**src/rtl/led_flash_multi.sv**
```systemverilog
// Multi-channel LED driver: each channel runs OFF, ON, BLINK (programmable half-period)
// or PWM (programmable duty). Out of reset every channel blinks at 1 Hz from 27 MHz.
module led_flash_multi #(
    parameter int unsigned          CHANNELS     = 4,
    parameter int unsigned          CNT_WIDTH    = 24,
    parameter int unsigned          PWM_WIDTH    = 8,
    parameter logic [CNT_WIDTH-1:0] DEFAULT_HALF = 24'd13_499_999
) (
    input  logic                 Clock,
    input  logic                 Reset,
    input  logic                 cfg_we,
    input  logic [3:0]           cfg_ch,
    input  logic [1:0]           cfg_mode,
    input  logic [CNT_WIDTH-1:0] cfg_half_period,
    input  logic [PWM_WIDTH-1:0] cfg_duty,
    input  logic                 sync_pulse,
    output logic [CHANNELS-1:0]  IO_voltage,
    output logic [CHANNELS-1:0]  toggle_pulse
);

    typedef enum logic [1:0] {
        MODE_OFF   = 2'd0,
        MODE_ON    = 2'd1,
        MODE_BLINK = 2'd2,
        MODE_PWM   = 2'd3
    } mode_e;

    // Shared PWM timebase, free-running so all PWM channels stay phase-locked.
    logic [PWM_WIDTH-1:0] pwm_cnt_q;
    logic [PWM_WIDTH-1:0] pwm_cnt_d;

    always_comb begin
        pwm_cnt_d = pwm_cnt_q + 1'b1;
    end

    // NOTE: sequential state uses non-blocking assignments so every register
    // samples the pre-edge values and the block order never matters.
    always_ff @(posedge Clock) begin
        if (Reset) begin
            pwm_cnt_q <= '0;
        end else begin
            pwm_cnt_q <= pwm_cnt_d;
        end
    end

    for (genvar g = 0; g < CHANNELS; g++) begin : g_ch
        // Channel indices above CHANNELS-1 never match, so those writes drop silently.
        localparam logic [3:0] CH_IDX = 4'(g);

        mode_e                mode_q, mode_d;
        logic [CNT_WIDTH-1:0] half_q, half_d;
        logic [PWM_WIDTH-1:0] duty_q, duty_d;
        logic [CNT_WIDTH-1:0] cnt_q,  cnt_d;
        logic                 out_q,  out_d;
        logic                 tog_q,  tog_d;
        logic                 cfg_hit;

        assign cfg_hit = cfg_we && (cfg_ch == CH_IDX);

        // NOTE: every _d gets a hold/default value first, so no path through
        // this block can leave a signal unassigned and infer a latch.
        always_comb begin
            mode_d = mode_q;
            half_d = half_q;
            duty_d = duty_q;
            cnt_d  = cnt_q;
            out_d  = out_q;
            tog_d  = 1'b0;

            if (cfg_hit) begin
                mode_d = mode_e'(cfg_mode);
                half_d = cfg_half_period;
                duty_d = cfg_duty;
                cnt_d  = '0;
                out_d  = 1'b0;
            end else if (sync_pulse && (mode_q == MODE_BLINK)) begin
                cnt_d = '0;
                out_d = 1'b0;
            end else begin
                case (mode_q)
                    MODE_OFF: begin
                        cnt_d = '0;
                        out_d = 1'b0;
                    end
                    MODE_ON: begin
                        cnt_d = '0;
                        out_d = 1'b1;
                    end
                    MODE_BLINK: begin
                        // >= rather than == so a half lowered below cnt still wraps.
                        if (cnt_q >= half_q) begin
                            cnt_d = '0;
                            out_d = ~out_q;
                            tog_d = 1'b1;
                        end else begin
                            cnt_d = cnt_q + 1'b1;
                        end
                    end
                    MODE_PWM: begin
                        cnt_d = '0;
                        out_d = (pwm_cnt_q < duty_q);
                    end
                    default: begin
                        cnt_d = '0;
                        out_d = 1'b0;
                    end
                endcase
            end
        end

        // NOTE: the configuration registers are reset as well, because the
        // reset state itself (BLINK at DEFAULT_HALF) is the default behaviour.
        always_ff @(posedge Clock) begin
            if (Reset) begin
                mode_q <= MODE_BLINK;
                half_q <= DEFAULT_HALF;
                duty_q <= '0;
                cnt_q  <= '0;
                out_q  <= 1'b0;
                tog_q  <= 1'b0;
            end else begin
                mode_q <= mode_d;
                half_q <= half_d;
                duty_q <= duty_d;
                cnt_q  <= cnt_d;
                out_q  <= out_d;
                tog_q  <= tog_d;
            end
        end

        assign IO_voltage[g]   = out_q;
        assign toggle_pulse[g] = tog_q;
    end

endmodule

```
**config.mk**
```make
export PLATFORM = asap7
export DESIGN_NAME = led_flash_multi
export DESIGN_NICKNAME = d
export VERILOG_FILES = /design/src/rtl/led_flash_multi.sv
export SDC_FILE = /design/constraint.sdc
export NUM_CORES = 1
export LEC_CHECK = 0
export ABC_AREA = 1
export BUFFER_PORTS_ARGS = -buffer_cell BUFx2_ASAP7_75t_R
export CORE_AREA = 1 1 28.3 31.2
export CORNER = TC
export DETAILED_ROUTE_END_ITERATION = 8
export DIE_AREA = 0 0 29.3 32.2
export SYNTH_ARGS = -nofsm -noshare
export SYNTH_HDL_FRONTEND = slang
export SYNTH_SLANG_ARGS = --single-unit
```
**constraint.sdc**
```tcl
# times in ps, capacitances in fF
create_clock -name Clock -period 280 [get_ports Clock]
set_input_delay 14 -clock Clock [delete_from_list [all_inputs] [get_ports Clock]]
set_output_delay 14 -clock Clock [all_outputs]
set_load 2 [all_outputs]
```
==> results of run 1 <==
## kinds of logic after synthesis
| kind of cell | after synthesis |
|---|---|
| buf+inv | 338 |
| compound gates | 445 |
| flops | 248 |
| fa+ha+maj | 14 |
| simple gates | 608 |
| xor+xnor | 150 |
## through the flow
step                TNS, ps  utilization  hold slack, ps  cells  worst slack [ps]
detailed placement     -458        0.317            43.6   2339             -16.4
global route          -1254        0.341          0.0507   2510             -21.4
CTS                    -278        0.338         0.00119   2495             -12.9
global placement       -277        0.317            43.1   2339             -13.2
finish                 -348        0.341          -0.252   2510             -12.6
floorplan              -898            -            22.2   1803             -21.7
## layout by cell type, fill, tap and decap left out, types with 9 or more instances in the layout
cell      instances
AND2x2           30
AND3x1           34
AND3x4            9
AO21x1          125
AOI21x1         101
BUFx16f          14
BUFx2           169
BUFx3           283
BUFx6f           32
DFFHQNx1        245
INVx1           241
INVx2            12
MAJx2            14
NAND2x1         216
NAND2x2          12
NAND3x1          18
NOR2x1          179
NOR2x2           49
NOR3x1           16
NOR3x2           10
OA211x2          30
OA21x2           43
OAI21x1         139
OR3x1            12
XNOR2x1          11
XNOR2x2          48
XOR2x2           85
## flip-flops by register name, indices dropped and copies added (netlist names)
register / cells
g_ch.mode_q: 8
g_ch.duty_q: 32
pwm_cnt_q: 8
g_ch.cnt_q: 96
g_ch.out_q: 4
g_ch.tog_q: 4
g_ch.half_q: 96
## path summary, 6_finish.rpt
check / from / end / cells after the start
hold reg to reg: g_ch[0].duty_q[1] / g_ch[0].duty_q[1] / 1
hold / removal: cfg_half_period[16] / g_ch[2].half_q[16] / 4
setup / recovery: g_ch[2].cnt_q[10] / g_ch[2].cnt_q[2] / 10
setup reg to reg: g_ch[2].cnt_q[10] / g_ch[2].cnt_q[2] / 10
## routing by layer
metal | global-route usage | vias up | routed length, um
M1 | - | 6506 | -
M2 | 0.137 | 8756 | 1850
M3 | 0.146 | 468 | 2700
M4 | 0.00605 | 76 | 290
M5 | 0.0115 | 0 | 109
M6 | 0 | 0 | 0
M7 | 0 | - | 0
## report_power, final
group	total, mW	switching (mW)	internal (mW)
combinational	0.243	0.131	0.112
clock	0.856	0.397	0.459
sequential	1.09	0.0158	1.07
total	2.19	0.544	1.64
## timing repair
action                                  in CTS  in global routing
setup buffers                               15                 12
endpoints found under the setup margin      81                 99
hold buffers                               111                  5
pin swaps                                   23                 40
hold endpoints to repair                   125                  5
gates cloned                                 2                  1
resized for setup                           23                 32
## area by class of cell
type                       count  area (um2)  area share
multi-input combinational   1217         138       0.495
sequential                   248        72.4       0.260
timing repair buffer         483        42.2       0.151
inverter                     256        11.5      0.0413
tap                          278        8.11      0.0291
clock buffer                  24        6.07      0.0218
clock inverter                 4       0.394     0.00141
## worst max-delay path, delay by kind of cell, from the launching register on
family	cells	cell delay, ps
xor gates and xnor gates	1	43
DFF	1	65
and+or+nand+nor	7	118
AOI/OAI and AO/OA	1	15
buffers and inverters	1	28
==> reports/qor.csv, run 1 <==
metric,value,unit
first_global_vias,15200,
post-route-drc-count,0,
total_power,2.19,mW
finalClockSkew,8.38,ps
stdcell_area,279,um2
critical_path.slowest_cell,DFFHQNx1,
grt_overflow,0,
h-tree-depth,1,
synthArstFlopShare,0,
finalMaxSlewViolations,0,
clock_latency,86,ps
syn_inst,1803,
start_util,0.278,
syn_nets,1845,
min_period_over_period,1.05,
slew_headroom,0.475,
fp-row-count,111,
clockBufferDepth,3,
n_antenna_cell,0,
peakVddDrop,0.00372,V
cts_tree,done,
ys_warn_count,1,
status,finished with violations,
hold_viol,1,
worstPathArrival,363,ps
place.gp.congestion,0.551,
final_antenna_net_count,0,
wl_per_cell,1.97,um
cp-end-kind,flop,
startpoint_type,flop,
hold_slack,-0.252,ps
first_iter_violations,271,
via_count,15800,
nets,2264,
seq_area_frac_synth,0.318,
max_cap_viol_count,0,
io_pins,50,
syn_area_per_cell,0.126,um2
drive_gt1_frac,0.391,
areaGrowthSynthToFinish,22.6,%
synth_area_leaders,"DFFHQNx1 32%, NAND2x1 8.4%, NOR2x1 7.5%, OAI21x1 7.1%, XOR2x2 6.0%",
grt_max_degree,69,
worst-path-max-fanout,8,
synthesis.area,227,um2
fillers,3764,
coreArea,817,um2
place_area,259,um2
rrSetupSlack,-13,ps
yosysTopAreaCell,DFFHQNx1,
synth-compound-area-share,0.211,
max_freq,3420,MHz
synth.top_cell.area_share,0.318,
cts-root-buf,BUFx8,
cts_sinks,248,
layout_setup_ws,-12.6,ps
die_w,29.3,um
yosysMostFrequentCell,INVx1,
hold_path_class,input port to flop,
drt-pass1-iter-count,4,
tightest_slew,168,ps
die_area,943,um2
rsz0062_at_grt,true,
path_class,flop to flop,
ys_seq_elements,248,
synthXorXnorAreaFrac,0.107,
fp.dieH,32.2,um
synth_comb_area_leader,simple AND/OR/NAND/NOR gates,
synthFlopType,DFFHQNx1,
worst_path_largest_cell_delay,65,ps
vias_per_cell,6.30,
p_leak,298,nW
portBuffers,49,
grt_pass1_wl,7650,um
p_per_area,7850,nW/um2
yosys.area_share.simple,0.274,
violations,"negative hold slack, negative setup slack",
layout_min_cycle_time,293,ps
worstPathCellList,"XOR2x2, NOR2x1, NAND2x1, NOR2x1, NAND2x2, NOR2x2, NOR2x2, NAND2x2, BUFx12f, AOI21x1",
setup_viol,66,
cts_buffers,16,
dp.final_hpwl,3760,um
ys_types,41,
clk_pin_slew,19,ps
synth_adder_area_share,0.00808,
grtUsageTotal,0.0628,
yosys-top-cells-count,"251 x INVx1, 248 x DFFHQNx1, 217 x NAND2x1",
required,350,ps
routed_wl,4950,um
Power figures use the tool's default switching activity.
==> inputs of run 2 (changes only) <==
- CELL_PAD_IN_SITES_DETAIL_PLACEMENT: not set -> 1
- CELL_PAD_IN_SITES_GLOBAL_PLACEMENT: not set -> 2
- CORE_AREA: 1 1 28.3 31.2 -> 1 1 24.5 27
- DIE_AREA: 0 0 29.3 32.2 -> 0 0 25.5 28
- PLACE_DENSITY_LB_ADDON: not set -> 0.1
==> reports/qor.csv, run 2 (synthesis results as in run 1) <==
metric,value,unit
placedCellCount,2283,
final_antenna_net_count,0,
coreArea,607,um2
layout_common_cells,"309 x BUFx3, 244 x DFFHQNx1, 237 x INVx1, 214 x NAND2x1, 181 x NOR2x1",
hold_viol,0,
areaGrowthSynthToFinish,22.9,%
layout_setup_ws,-11.4,ps
reg2reg_from,g_ch[3].cnt_q[23],
place_area,260,um2
critPathLaunch,g_ch[3].cnt_q[23],
min_period_over_period,1.04,
finalMaxSlewViolations,0,
worst-path-max-fanout,6,
routed_wl,5390,um
violations,negative setup slack,
dp.final_hpwl,4010,um
layout_min_cycle_time,291,ps
grtUsageTotal,0.0920,
hold_path_class,input port to flop,
r2r_cells,10,
clk_pin_slew,21,ps
fin_cells,2458,
p_per_area,7840,nW/um2
die_w,25.5,um
die_area,714,um2
p_leak,306,nW
setup_viol,64,
cp_top_family,simple AND/OR/NAND/NOR gates,
worstPathArrival,366,ps
via_count,16000,
cp_num_buf_inv,1,
cts_sinks,248,
grt_pass1_wl,8290,um
crit_path_end,g_ch[3].cnt_q[10],
first_global_vias,15600,
clock_latency,90,ps
peakVddDrop,0.00355,V
tightest_slew,193,ps
top_regs,"g_ch.cnt_q: 96 flops, g_ch.half_q: 96 flops, g_ch.duty_q: 32 flops",
cts_tree,done,
cp_num_cells,10,
startpoint_type,flop,
portBuffers,49,
grt_overflow,0,
h-tree-depth,1,
post-route-drc-count,0,
required,355,ps
rrSetupSlack,-11,ps
place_worst_setup_slack,-17.2,ps
vias_per_cell,6.50,
n_antenna_cell,0,
worstPathCellList,"XNOR2x1, NAND2x1, NOR2x1, NAND2x1, NOR2x1, NAND2x2, NAND2x2, NOR2x2, BUFx6f, AND3x4",
wl_per_cell,2.19,um
place.gp.congestion,0.537,
finalClockSkew,9.21,ps
clockBufferDepth,3,
stdcell_area,279,um2
cts_buffers,17,
drive_gt1_frac,0.402,
fp.dieH,28,um
worst_path_largest_cell_delay,70,ps
critical_path.slowest_cell,DFFHQNx1,
cp-end-kind,flop,
drt-pass1-iter-count,4,
max_cap_viol_count,0,
status,finished with violations,
cts-root-buf,BUFx8,
max_freq,3430,MHz
grt_max_degree,69,
final_common_cell,BUFx3,
rsz0062_at_grt,true,
io_pins,50,
r2r-end,g_ch[3].cnt_q[10],
total_power,2.19,mW
nets,2299,
path_class,flop to flop,
first_iter_violations,174,
start_util,0.374,
fp-row-count,96,
slew_headroom,0.398,
[run 2: cell count changes in the layout (fill, tap and decap cells not counted), moves of 2 or more]
cell,delta
BUFx12f,-2
BUFx3,+26
BUFx6f,+5
INVx1,-4
INVx2,+5
INVx3,+4
NAND2x1,-2
NAND2x2,+2
NOR2x1,+2
NOR2x2,-2
[run 2: worst min-delay path: cells and delay by family]
kind                   cells  cell delay (ps)
AOI/OAI and AO/OA          1               26
buffers and inverters      3               66
[run 2: how the worst min path moves through the flow]
stage,to,cells after the start,slack [ps],from
final,g_ch[0].half_q[4],4,2,cfg_half_period[4]
after global routing,g_ch[2].duty_q[2],5,0.2,cfg_duty[2]
after CTS,g_ch[3].half_q[4],4,0.3,cfg_half_period[4]
after detailed placement,g_ch[0].duty_q[7],2,43,cfg_duty[7]
after global placement,g_ch[0].duty_q[7],2,43,cfg_duty[7]
after floorplan,g_ch[2].half_q[23],1,22,cfg_half_period[23]
[run 2: metrics by stage]
step	hold WS, ps	util	TNS [ps]
floorplan	22.2	-	-898
global placement	43.2	0.428	-352
detailed placement	43.4	0.428	-603
CTS	0.256	0.456	-301
global route	0.235	0.460	-1320
finish	1.94	0.460	-342
[run 2: layout make-up]
type                            instances  area, um2
Fill cell                            4016        328
Timing Repair Buffer                  517       45.4
Inverter                              256       11.5
Sequential cell                       248       72.4
Clock inverter                          8      0.991
Multi-Input combinational cell       1217        138
Clock buffer                           20       5.50
Tap cell                              192       5.60
[run 2: repair_timing]
action | 4_1_cts | 5_1_grt
setup buffers | 17 | 11
endpoints found under the hold margin | 126 | 4
gates cloned | 1 | 0
resized for setup | 25 | 25
hold buffers | 117 | 3
endpoints found under the setup margin | 87 | 99
pin swaps | 54 | 33
[run 2: power breakdown]
group / switching [mW] / total (mW) / internal, mW
logic: 0.134 / 0.249 / 0.114
clock network: 0.424 / 0.855 / 0.431
registers: 0.0146 / 1.09 / 1.07
[run 2: routing by layer]
layer	GRT usage	routed length, um	part of all wire	vias to the layer above
M1	-	-	-	6573
M2	0.211	2240	0.41	9024
M3	0.205	2860	0.53	315
M4	0.0113	195	0.036	69
M5	0.0139	98	0.018	0
M6	0	0	0	0
M7	0	0	0	-
==> inputs of run 3 (changes only) <==
- SETUP_SLACK_MARGIN: not set -> 20.0
==> reports/qor.csv, run 3 (synthesis results as in run 1) <==
metric,value,unit
status,finished with violations,
fp-row-count,96,
rrSetupSlack,-9,ps
place_worst_setup_slack,-17.4,ps
r2r-end,g_ch[3].cnt_q[10],
drt-pass1-iter-count,4,
worstPathArrival,362,ps
total_power,2.26,mW
regArea,72.4,um2
vias_per_cell,6.42,
io_pins,50,
p_per_area,8080,nW/um2
hold_start,cfg_half_period[10],
max_cap_viol_count,0,
cts_buffers,17,
layout_setup_ws,-9.50,ps
fp.dieH,28,um
slew_headroom,0.581,
path_class,flop to flop,
place_area,259,um2
finalClockSkew,8.85,ps
finish.utilization,0.461,
grt_overflow,0,
tightest_slew,134,ps
layout_min_cycle_time,289,ps
violations,negative setup slack,
p_leak,308,nW
n_antenna_cell,0,
critPathLaunch,g_ch[3].half_q[22],
clk_pin_slew,17,ps
max_freq,3450,MHz
finalMaxSlewViolations,0,
first_global_vias,15600,
min_period_over_period,1.03,
grt_pass1_wl,8230,um
cts-root-buf,BUFx8,
wl_per_cell,2.20,um
final_common_cell,BUFx3,
areaGrowthSynthToFinish,23.3,%
worst-path-max-fanout,8,
rsz0062_at_grt,true,
multiInputGateArea,139,um2
cp-end-kind,flop,
h-tree-depth,1,
hold_viol,0,
place.gp.congestion,0.549,
portBuffers,49,
critical_path.slowest_cell,DFFHQNx1,
startpoint_type,flop,
worstPathCellList,"XNOR2x2, NAND2x1, NOR2x1, NAND2x1, NOR2x1, NAND2x2, NAND2x2, NOR2x2, BUFx6f, AND3x4",
cts_sinks,248,
stdcell_area,280,um2
layout_common_cells,"316 x BUFx3, 242 x DFFHQNx1, 231 x INVx1, 214 x NAND2x1, 175 x NOR2x1",
grt_max_degree,69,
routed_wl,5390,um
start_util,0.374,
clock_latency,87,ps
post-route-drc-count,0,
r2r_cells,10,
die_w,25.5,um
dp.final_hpwl,3950,um
first_iter_violations,171,
hold_path_class,input port to flop,
coreArea,607,um2
worst_path_largest_cell_delay,63,ps
hold_depth,4,
grtUsageTotal,0.0914,
required,353,ps
final_antenna_net_count,0,
whs_endpoint,g_ch[2].half_q[10],
via_count,15700,
clockBufferDepth,3,
fillers,4000,
drive_gt1_frac,0.410,
die_area,714,um2
setup_viol,39,
top_regs,"g_ch.cnt_q: 96 flops, g_ch.half_q: 96 flops, g_ch.duty_q: 32 flops",
peakVddDrop,0.00486,V
reg2reg_from,g_ch[3].half_q[22],
nets,2288,
cts_tree,done,
run 3: changes by cell type in the layout (fill, tap and decap cells not counted), sizes merged:
| cell | change |
|---|---|
| BUF | -3 |
| CKINVDC | -1 |
| INV | -6 |
run 3: layer usage:
metal / wire length (um) / global-route usage / part of all wire
M4: 178 / 0.0100 / 0.033
M2: 2220 / 0.205 / 0.41
M5: 77 / 0.0116 / 0.014
M6: 0 / 0 / 0
M7: 0 / 0 / 0
M3: 2920 / 0.210 / 0.54
run 3: how the worst max path moves through the flow:
stage                     cells past startpoint                end
after floorplan                              10   g_ch[3].cnt_q[7]
after global placement                        9  g_ch[3].cnt_q[23]
after detailed placement                     10  g_ch[3].cnt_q[10]
after CTS                                    10  g_ch[3].cnt_q[10]
after global routing                         10  g_ch[3].cnt_q[10]
final                                        10  g_ch[3].cnt_q[10]
run 3: cell type report:
cell class,instances,area share
timing repair buffer,506,0.158
clock buffer,28,0.0252
clock inverter,1,0.000260
multi-input combinational,1217,0.496
sequential,248,0.258
inverter,256,0.0414
tap,192,0.0200
run 3: timing repair:
action	CTS	global route
endpoints found under the hold margin	124	2
gates cloned	2	1
setup buffers	21	12
resized for setup	43	28
pin swaps	50	51
hold buffers	108	2
setup endpoints to repair	100	103
run 3: critical path, delay by kind of cell (launching register included):
family	cells	cell delay (ps)
buffers and inverters	1	26
flip-flops	1	63
AND/OR/NAND/NOR	8	141
XOR/XNOR	1	42
run 3: stage by stage:
| step | hold WS [ps] | cells | setup TNS, ps |
|---|---|---|---|
| after detailed placement | 45.0 | 2273 | -579 |
| after CTS | 0.186 | 2433 | -235 |
| after global placement | 44.3 | 2273 | -310 |
| after floorplan | 22.2 | 1803 | -955 |
| after global routing | 0.0744 | 2448 | -1011 |
| final | 2.19 | 2448 | -155 |
run 3: report_power, final:
part	internal (mW)	switching, mW	leakage, nW
logic	0.110	0.134	243
registers	1.07	0.0149	54.3
clock network	0.527	0.403	10.9
